## src/rtl/unidade_acesso_memoria.sv

```systemverilog
// Load/store unit. It takes one request at a time, forms the address
// base+offset (mod 256) and drives a synchronous data memory. The memory
// writes on the rising edge and updates DadoLido on the falling edge.
module unidade_acesso_memoria (
  input  logic       clock,
  input  logic       reset,
  input  logic       req_valido,
  input  logic       req_escrita,
  input  logic [7:0] req_base,
  input  logic [7:0] req_desloc,
  input  logic [7:0] req_dado,
  output logic       pronto,
  output logic       resp_valido,
  output logic [7:0] resp_dado,
  input  logic       resp_pronto,
  output logic [7:0] contador_acessos,
  output logic [7:0] Endereco,
  output logic [7:0] DadoEscrito,
  output logic       EscMem,
  output logic       LerMem,
  input  logic [7:0] DadoLido
);

  typedef enum logic [1:0] {OCIOSO, LEITURA, ESCRITA, RESPOSTA} estado_t;

  estado_t    r_estado, w_prox;
  logic       w_aceita;
  logic       r_esc_mem, r_ler_mem, r_resp_valido;
  logic [7:0] r_endereco, r_dado_escrito, r_resp_dado, r_contador;

  assign pronto   = (r_estado == OCIOSO);
  assign w_aceita = req_valido && (r_estado == OCIOSO);

  // state register
  always_ff @(posedge clock) begin
    if (reset) r_estado <= OCIOSO;
    else       r_estado <= w_prox;
  end

  // next-state decode; store and read phases are one cycle each
  always_comb begin
    w_prox = r_estado;
    case (r_estado)
      OCIOSO:   if (w_aceita) w_prox = req_escrita ? ESCRITA : LEITURA;
      ESCRITA:  w_prox = OCIOSO;
      LEITURA:  w_prox = RESPOSTA;
      RESPOSTA: if (resp_pronto) w_prox = OCIOSO;
      default:  w_prox = OCIOSO;
    endcase
  end

  // datapath and registered memory strobes, derived from the next state so
  // they line up exactly with the state they qualify
  always_ff @(posedge clock) begin
    if (reset) begin
      r_endereco     <= 8'h00;
      r_dado_escrito <= 8'h00;
      r_esc_mem      <= 1'b0;
      r_ler_mem      <= 1'b0;
      r_resp_valido  <= 1'b0;
      r_resp_dado    <= 8'h00;
      r_contador     <= 8'h00;
    end else begin
      if (w_aceita) begin
        r_endereco     <= req_base + req_desloc;
        r_dado_escrito <= req_dado;
      end
      r_esc_mem     <= (w_prox == ESCRITA);
      r_ler_mem     <= (w_prox == LEITURA);
      r_resp_valido <= (w_prox == RESPOSTA);
      // memory data became valid on the falling edge inside LEITURA
      if (r_estado == LEITURA) r_resp_dado <= DadoLido;
      if ((r_estado == ESCRITA) || (r_estado == RESPOSTA && resp_pronto))
        r_contador <= r_contador + 8'd1;
    end
  end

  assign Endereco         = r_endereco;
  assign DadoEscrito      = r_dado_escrito;
  assign EscMem           = r_esc_mem;
  assign LerMem           = r_ler_mem;
  assign resp_valido      = r_resp_valido;
  assign resp_dado        = r_resp_dado;
  assign contador_acessos = r_contador;

endmodule

```

## config.mk

```make
export PLATFORM = asap7
export DESIGN_NAME = unidade_acesso_memoria
export DESIGN_NICKNAME = d
export VERILOG_FILES = /design/src/rtl/unidade_acesso_memoria.sv
export SDC_FILE = /design/constraint.sdc
export NUM_CORES = 1
export LEC_CHECK = 0
export BUFFER_PORTS_ARGS = -buffer_cell BUFx4_ASAP7_75t_R
export CAP_MARGIN = 20
export CORE_ASPECT_RATIO = 1.75
export CORE_UTILIZATION = 55
export CORNER = WC
export DETAILED_ROUTE_END_ITERATION = 10
export HOLD_SLACK_MARGIN = 5.0
export PLACE_DENSITY = 0.86
export SYNTH_ARGS = -nofsm -noshare
export SYNTH_HDL_FRONTEND = slang
export SYNTH_SLANG_ARGS = --single-unit
```

## constraint.sdc

```tcl
# times in ps, capacitances in fF
create_clock -name clock -period 1050 [get_ports clock]
set_input_delay 157.5 -clock clock [delete_from_list [all_inputs] [get_ports clock]]
set_output_delay 157.5 -clock clock [all_outputs]
set_load 5 [all_outputs]
```

==> results.cfg, run 1 <==
[status]
status = finished, final reports clean

[detailed_routing]
vias_per_cell = 5.59
drt_pre_antenna_iters = 2
ant_nets = 0
dr_total_vias = 1917
drc_errors = 0
initialDrtViolationCount = 34
routedWlPerCell_um = 1.41
routed_wl_um = 484

[power]
pwr-share-comb = 0.317
power_mw = 0.0909
clkPwrFrac = 0.264
power.share.sequential = 0.419
p_leak_nw = 492
p_sw_frac = 0.277
power.density_nw_per_um2 = 2530
power.net_switching_mw = 0.0252
vdd_drop_max_mv = 1.43
intPower_mw = 0.0652

[synth]
syn_area_per_cell_um2 = 0.124
syn_nets = 262
synth_top_cell_by_area = DFFHQNx1
ys_types = 26
synthCells = 224
synthTopCellsByArea = DFFHQNx1 (39%), OA211x2 (11%), BUFx2 (7.9%)
yosysSeqAreaShare = 0.389
synth_top_area_frac = 0.389
synth_seq_cells = 37
ys_warn_count = 1
syn_area_um2 = 27.8

[cts]
clock_latency_ps = 78
ctsHoldBuffers = 0
cts_setup_buffers = 0
cts_made_buffers = 5
cts.htree.levels = 2
cts_tree = done
cts_sinks = 37
cts.clk_slew.worst_paths_ps = 55
clk_path_buf_depth = 2
cts_resized = 0
ctsRootBufferMaster = BUFx2

[global_routing]
grt_max_degree = 34
grt_overflow = 0
m3_usage = 0.159
grtUsageTotal = 0.0764
m4_usage = 0.0363
grt_pass1_vias = 1955
grt_pass1_wl_um = 808
use_m2 = 0.131
top_usage_layer = M3

[worst_setup_path]
required_ps = 893
worstSetupStartpointType = register
end_kind = output pin
cp.arrival_ps = 335
worst-setup-path-type = register to output pin
path_max_fanout = 14

[sta]
post-route-period-util = 0.469
setup_viol = 0
tns_ps = 0
slew_violations = 0
tightest_slew_ps = 206
rsz0062_at_grt = false
finalHoldViolCount = 0
slew_headroom = 0.356
min_period_ps = 493
fmax_mhz = 2030
skew_ps = 8.19

[place]
io_buffers = 72
place_congestion = 0.540
dpl.hpwl_um = 394

[layout]
layout-drive-gt1-share = 0.553
utilization = 0.740
layout_common_cells = BUFx4 (72), INVx1 (40), DFFHQNx1 (37)
layout_commonest_cell = BUFx4
syn_to_final_growth_pct = 29.6
insertedDiodeCount = 0
fill_cells = 249
finish.net_count = 312

[floorplanning]
die_height_um = 11.4
pin_count = 73
core_um2 = 48.6
die_x_um = 7.37
dieArea_um2 = 84.0
floorplan.initialDensity = 0.571
num_rows = 34

[min_path]
hold_class = register to register

[run]
cap_violations = 0
## final timing paths
kind	to	cells after the start	startpoint	slack, ps
hold reg to reg	contador_acessos[6]	2	contador_acessos[5]	100
setup / recovery	pronto	2	r_estado[1]	557
hold / removal	contador_acessos[6]	2	contador_acessos[5]	100
setup reg to reg	DadoEscrito[4]	3	r_estado[1]	625
## power groups by stage
stage / registers (mW) / logic [mW] / clock network [mW]
floorplan: 0.0392 / 0.0220 / 0
global placement: 0.0395 / 0.0287 / 0
detailed placement: 0.0395 / 0.0289 / 0
CTS: 0.0381 / 0.0290 / 0.0242
global route: 0.0383 / 0.0300 / 0.0253
finish: 0.0381 / 0.0288 / 0.0240
## critical path: stages (launching register included)
cell	delay [ps]
DFFHQNx1	143
AND2x2	64
BUFx4	50
## cells in the mapped netlist
master / count
AND2x2: 8
AND2x4: 1
AND3x1: 7
AND4x1: 2
AO211x2: 1
AO21x1: 14
AO221x1: 2
AO22x1: 1
AOI211x1: 1
BUFx2: 30
DFFHQNx1: 37
FAx1: 1
INVx1: 40
MAJx2: 2
NAND2x1: 7
NOR2x1: 1
NOR3x1: 1
OA211x2: 25
OA21x2: 5
OAI21x1: 2
OR2x2: 16
OR3x1: 3
OR5x1: 2
XNOR2x1: 2
XNOR2x2: 5
XOR2x2: 8
## per-stage QoR
stage / hold WS (ps) / instance area, um^2 / setup WS (ps) / std cells
2_1_floorplan: 98.8 / 27.8 / 588 / 224
3_3_place_gp: 103 / 35.0 / 562 / 335
3_5_place_dp: 105 / 35.0 / 561 / 335
4_1_cts: 97.1 / 36.0 / 556 / 343
5_1_grt: 98.2 / 36.0 / 544 / 343
6_report: 100 / 36.0 / 557 / 343
## final cells by class
cell class	count	area, um^2	area share
clock buffer	7	0.919	0.0255
clock inverter	1	0.0729	0.00203
inverter	40	1.75	0.0486
multi-input combinational	117	13.0	0.362
sequential	37	10.8	0.300
tap	68	1.98	0.0551
timing repair buffer	73	7.42	0.206
## cells by family after synthesis
family                   count (synthesis)  synth area share
flip-flops                              37             0.389
adder cells (fa/ha/maj)                  3            0.0168
buffers and inverters                   70             0.142
XOR/XNOR                                15            0.0877
AND/OR/NAND/NOR                         48             0.159
AO/OA/AOI/OAI                           51             0.206
## per-layer routing
metal | wire, um | part of all wire | vias up
M7 | 0 | 0 | -
M6 | 0 | 0 | 0
M5 | 45 | 0.093 | 0
M4 | 47 | 0.097 | 42
M3 | 241 | 0.50 | 109
M2 | 150 | 0.31 | 965
M1 | - | - | 801
## state kept, by name (all words and copies together), names as in the netlist
register          cells
DadoEscrito           8
Endereco              8
EscMem                1
LerMem                1
contador_acessos      8
r_estado              2
resp_dado             8
resp_valido           1
Power figures use the tool's default switching activity.
==> run 2, diff against run 1 <==
--- a/config.mk
+++ b/config.mk
@@ -8,11 +8,11 @@
 export BUFFER_PORTS_ARGS = -buffer_cell BUFx4_ASAP7_75t_R
 export CAP_MARGIN = 20
 export CORE_ASPECT_RATIO = 1.75
-export CORE_UTILIZATION = 55
+export CORE_UTILIZATION = 51
 export CORNER = WC
 export DETAILED_ROUTE_END_ITERATION = 10
 export HOLD_SLACK_MARGIN = 5.0
-export PLACE_DENSITY = 0.86
+export PLACE_DENSITY = 0.81
 export SYNTH_ARGS = -nofsm -noshare
 export SYNTH_HDL_FRONTEND = slang
 export SYNTH_SLANG_ARGS = --single-unit
==> constraint.sdc (replaced) <==
# times in ps, capacitances in fF
create_clock -name clock -period 457 [get_ports clock]
set_input_delay 68.55 -clock clock [delete_from_list [all_inputs] [get_ports clock]]
set_output_delay 68.55 -clock clock [all_outputs]
set_load 5 [all_outputs]
==> run 2 against run 1 <==
Compared with the run above:
- combinational power rose by 130%
- global-route usage fell by 0.56 points
- clock skew fell by 0.60 ps
- largest cell class unchanged
- via count fell by 1.7%
- sequential power rose by 130%
==> results.cfg, run 2 (synthesized netlist as in run 1, its figures left out) <==
[worst_setup_path]
path_max_fanout = 5
end_kind = register
worst-setup-path-type = register to register
worstSetupStartpointType = register
r2r-end = contador_acessos[7]
timing.rr.start = r_estado[0]
r2r_slack_ps = 71
cp.arrival_ps = 450
r2r_cells = 5
required_ps = 520

[global_routing]
grtUsageTotal = 0.0708
grt_max_degree = 20
grt_overflow = 0
grt_pass1_vias = 1974
grt_pass1_wl_um = 817

[sta]
finalHoldViolCount = 0
setup_viol = 0
min_period_ps = 386
slew_violations = 0
skew_ps = 7.58
fmax_mhz = 2590
tns_ps = 0
slew_headroom = 0.369
hold_slack_ps = 24.9
rsz0062_at_grt = false
tightest_slew_ps = 202
post-route-period-util = 0.845

[detailed_routing]
drt_pre_antenna_iters = 4
drc_errors = 0
dr_total_vias = 1884
routed_wl_um = 494
vias_per_cell = 5.43
routedWlPerCell_um = 1.42
initialDrtViolationCount = 33
ant_nets = 0

[place]
dpl.hpwl_um = 407
dp.cells = 339
place_congestion = 0.543
io_buffers = 72

[layout]
insertedDiodeCount = 0
layout-drive-gt1-share = 0.556
syn_to_final_growth_pct = 29.8
finish.net_count = 314
layout_common_cells = BUFx4 (72), INVx1 (40), DFFHQNx1 (37)
layout_commonest_cell = BUFx4
fin_cells = 347

[floorplanning]
core_um2 = 52.1
pin_count = 73
dieArea_um2 = 89.1
floorplan.initialDensity = 0.533
die_x_um = 7.58
die_height_um = 11.8
num_rows = 35

[min_path]
hold_class = input pin to register
min_to = EscMem
holdPathStages = 2
min_from = req_escrita

[power]
clkPwrFrac = 0.241
p_leak_nw = 491
pwr-share-comb = 0.328
power.density_nw_per_um2 = 5610
p_sw_frac = 0.280
power.net_switching_mw = 0.0566
vdd_drop_max_mv = 3.28
power.share.sequential = 0.430
intPower_mw = 0.145

[cts]
clock_latency_ps = 77
cts_sinks = 37
cts_resized = 0
cts.clk_slew.worst_paths_ps = 52
clk_path_buf_depth = 2
cts_made_buffers = 5
cts.htree.levels = 2
ctsRootBufferMaster = BUFx2
cts_tree = done
ctsHoldBuffers = 0
cts_setup_buffers = 0

[status]
status = finished, final reports clean

[run]
cap_violations = 0
==> run 2: metrics by stage <==
stage	util	total power [mW]	instance area (um^2)	worst slack (ps)
2_1_floorplan	-	0.140	27.8	82.7
3_3_place_gp	0.676	0.156	35.2	57.9
3_5_place_dp	0.676	0.157	35.2	55.7
4_1_cts	0.692	0.203	36.0	70.2
5_1_grt	0.692	0.209	36.0	62.2
6_report	0.692	0.202	36.0	70.8
==> run 2: layout make-up <==
type | instances | area (um^2)
inverters | 40 | 1.75
clock buffers | 8 | 0.846
repair buffers | 75 | 7.57
multi-input cells | 117 | 13.0
flip-flops and latches | 37 | 10.8
fillers | 290 | 16.0
well taps | 70 | 2.04
==> run 2: per-layer routing <==
metal / global-route usage / routed length (um) / vias to the layer above / share of wire
M3: 0.145 / 244 / 94 / 0.49
M4: 0.0345 / 49 / 36 / 0.099
M6: 0 / 0 / 0 / 0
M1: - / - / 806 / -
M7: 0 / 0 / - / 0
M2: 0.122 / 154 / 948 / 0.31
M5: 0.0465 / 46 / 0 / 0.093
==> run 2: worst max-delay path: stages, from the launching register on <==
cell	delay, ps
DFFHQNx1	103
NOR2x1	27
OR5x1	96
OR5x1	91
XNOR2x1	25
AND2x4	31
==> run 2: worst max-delay path by stage <==
stage                      startpoint             endpoint  slack (ps)
after floorplan           r_estado[0]  contador_acessos[7]          83
after global placement    req_base[0]          Endereco[4]          58
after detailed placement  req_base[0]          Endereco[4]          56
after CTS                 r_estado[0]  contador_acessos[7]          70
after global routing      r_estado[0]  contador_acessos[7]          62
final                     r_estado[0]  contador_acessos[7]          71
==> run 2: power by group through the flow <==
stage	registers, mW	logic, mW	clock network, mW
after floorplan	0.0899	0.0503	0
after global placement	0.0901	0.0664	0
after detailed placement	0.0902	0.0668	0
after CTS	0.0870	0.0670	0.0494
after global routing	0.0873	0.0692	0.0521
final	0.0869	0.0664	0.0488
==> run 3, diff against run 2 <==
--- a/config.mk
+++ b/config.mk
@@ -8,11 +8,11 @@
 export BUFFER_PORTS_ARGS = -buffer_cell BUFx4_ASAP7_75t_R
 export CAP_MARGIN = 20
 export CORE_ASPECT_RATIO = 1.75
-export CORE_UTILIZATION = 51
+export CORE_UTILIZATION = 46
 export CORNER = WC
 export DETAILED_ROUTE_END_ITERATION = 10
 export HOLD_SLACK_MARGIN = 5.0
-export PLACE_DENSITY = 0.81
+export PLACE_DENSITY = 0.77
 export SYNTH_ARGS = -nofsm -noshare
 export SYNTH_HDL_FRONTEND = slang
 export SYNTH_SLANG_ARGS = --single-unit
==> constraint.sdc (replaced) <==
# times in ps, capacitances in fF
create_clock -name clock -period 320 [get_ports clock]
set_input_delay 48 -clock clock [delete_from_list [all_inputs] [get_ports clock]]
set_output_delay 48 -clock clock [all_outputs]
set_load 5 [all_outputs]
==> run 3 against run 2 <==
Compared with the run above:
- the flow now finishes with violations (negative setup slack)
- fmax increased by 15%
- highest routed layer unchanged
- global-route usage increased by 0.26 points
- setup slack got worse by 86 ps
- critical path depth increased by 1
- critical path type unchanged
- wire length increased by 10%
- power increased by 41%
- via count increased by 8.8%
- hold slack improved by 0.54 ps
- register-to-register slack got worse by 86 ps
- final cell count increased by 12%
- sequential power increased by 43%
- die area increased by 8.5%
==> results.cfg, run 3 (synthesized netlist as in run 1, its figures left out) <==
[status]
status = complete, but fails checks
violations = negative setup slack

[worst_setup_path]
end_kind = register
cp_slowest_stage_delay_ps = 92
worst-setup-path-type = register to register
worstSetupStartpointType = register
crit_family = simple AND/OR/NAND/NOR gates
cp_cell_sequence = NOR2x1, OR5x1, BUFx3, OR2x2, NAND2x1, AND3x1
slowest_stage = DFFHQNx1
cp.arrival_ps = 391
cp.buffers_inverters = 1
required_ps = 376
path_max_fanout = 3

[layout]
layout_commonest_cell = BUFx4
fill_cells = 325
utilization = 0.676
syn_to_final_growth_pct = 41.9
finish.instance_area_um2 = 39.4
layout_common_cells = BUFx4 (70), INVx1 (40), DFFHQNx1 (37)
insertedDiodeCount = 0
layout-drive-gt1-share = 0.617
finish.net_count = 350

[power]
power.density_nw_per_um2 = 7210
p_leak_nw = 549
vdd_drop_max_mv = 4.33

[min_path]
hold_class = input pin to register

[global_routing]
grt_max_degree = 14
grtUsageTotal = 0.0733
grt_pass1_vias = 2107
grt_pass1_wl_um = 887
grt_overflow = 0

[cts]
cts_made_buffers = 5
cts_sinks = 37
cts_tree = done
clk_path_buf_depth = 2
cts.clk_slew.worst_paths_ps = 50
clock_latency_ps = 76
ctsRootBufferMaster = BUFx2
cts.htree.levels = 2

[detailed_routing]
wl_m3_um = 279
drt_pre_antenna_iters = 2
m4_length_um = 48
dr_total_vias = 2049
vias_per_cell = 5.29
route.layer.m2.wl_um = 164
drc_errors = 0
routed_wl_um = 544
ant_nets = 0
routedWlPerCell_um = 1.41
initialDrtViolationCount = 24

[sta]
min_period_ps = 335
post-route-period-util = 1.05
skew_ps = 5.77
setup_viol = 7
fmax_mhz = 2990
slew_headroom = 0.769
finalHoldViolCount = 0
setup_slack_ps = -14.8
slew_violations = 0
rsz0062_at_grt = true
tightest_slew_ps = 73.8

[run]
cap_violations = 0

[floorplanning]
num_rows = 37
die_x_um = 7.87
die_height_um = 12.3
dieArea_um2 = 96.6
core_um2 = 58.3
pin_count = 73
floorplan.initialDensity = 0.476

[place]
dpl.hpwl_um = 433
io_buffers = 72
place_congestion = 0.523
place_area_um2 = 37.4
## run 3: changes by cell type in the layout (fill, tap and decap cells not counted)
cell	previous run	this run
NAND2x2	0	2
AND3x4	0	1
AND3x1	7	6
BUFx4	72	70
BUFx6f	0	6
AND2x4	1	2
BUFx2	9	31
AND2x2	8	7
BUFx10	2	0
BUFx3	0	11
BUFx4f	0	1
NAND2x1	7	5
## run 3: per-layer routing
layer / global-route usage / vias to the layer above / part of all wire
M4: 0.0333 / 38 / 0.088
M3: 0.156 / 104 / 0.51
M2: 0.121 / 1028 / 0.30
M7: 0 / - / 0
M6: 0 / 0 / 0
M5: 0.0489 / 0 / 0.097
M1: - / 879 / -
## run 3: through the flow
stage	setup WS (ps)	power, mW	instances	hold WS (ps)	setup TNS [ps]
floorplan	-38.1	0.201	224	52.9	-106
detailed placement	-49.3	0.230	368	94.5	-331
finish	-14.8	0.284	387	25.4	-58.2
global placement	-46.8	0.229	368	93.8	-309
CTS	-27.9	0.283	384	22.7	-237
global route	-25.9	0.294	387	17.2	-153
## run 3: report_power, final
group          internal, mW  switching, mW  leakage, nW
Clock                0.0195         0.0324         7.54
Combinational        0.0609         0.0470          441
Sequential            0.121        0.00299          100
## run 3: final cells by class
type / count / area [um^2] / area share
clock buffer: 8 / 0.583 / 0.0148
inverter: 40 / 1.75 / 0.0444
multi-input combinational: 117 / 13.3 / 0.338
sequential: 37 / 10.8 / 0.274
tap: 74 / 2.16 / 0.0548
timing repair buffer: 111 / 10.8 / 0.274
## run 3: worst paths after layout
check,slack (ps),endpoint,cells after the start,start
setup / recovery,-15,contador_acessos[4],6,r_estado[0]
hold / removal,25,resp_dado[2],2,DadoLido[2]
setup reg to reg,-15,contador_acessos[4],6,r_estado[0]
hold reg to reg,106,contador_acessos[6],2,contador_acessos[5]
## run 3: repair_timing
| action | CTS | global route |
|---|---|---|
| setup buffers | 3 | 3 |
| hold buffers | 2 | 0 |
| cloned | 3 | 0 |
| gates resized for setup | 10 | 14 |
| pin swaps | 4 | 4 |
| setup endpoints to repair | 19 | 37 |
| hold endpoints to repair | 2 | 0 |
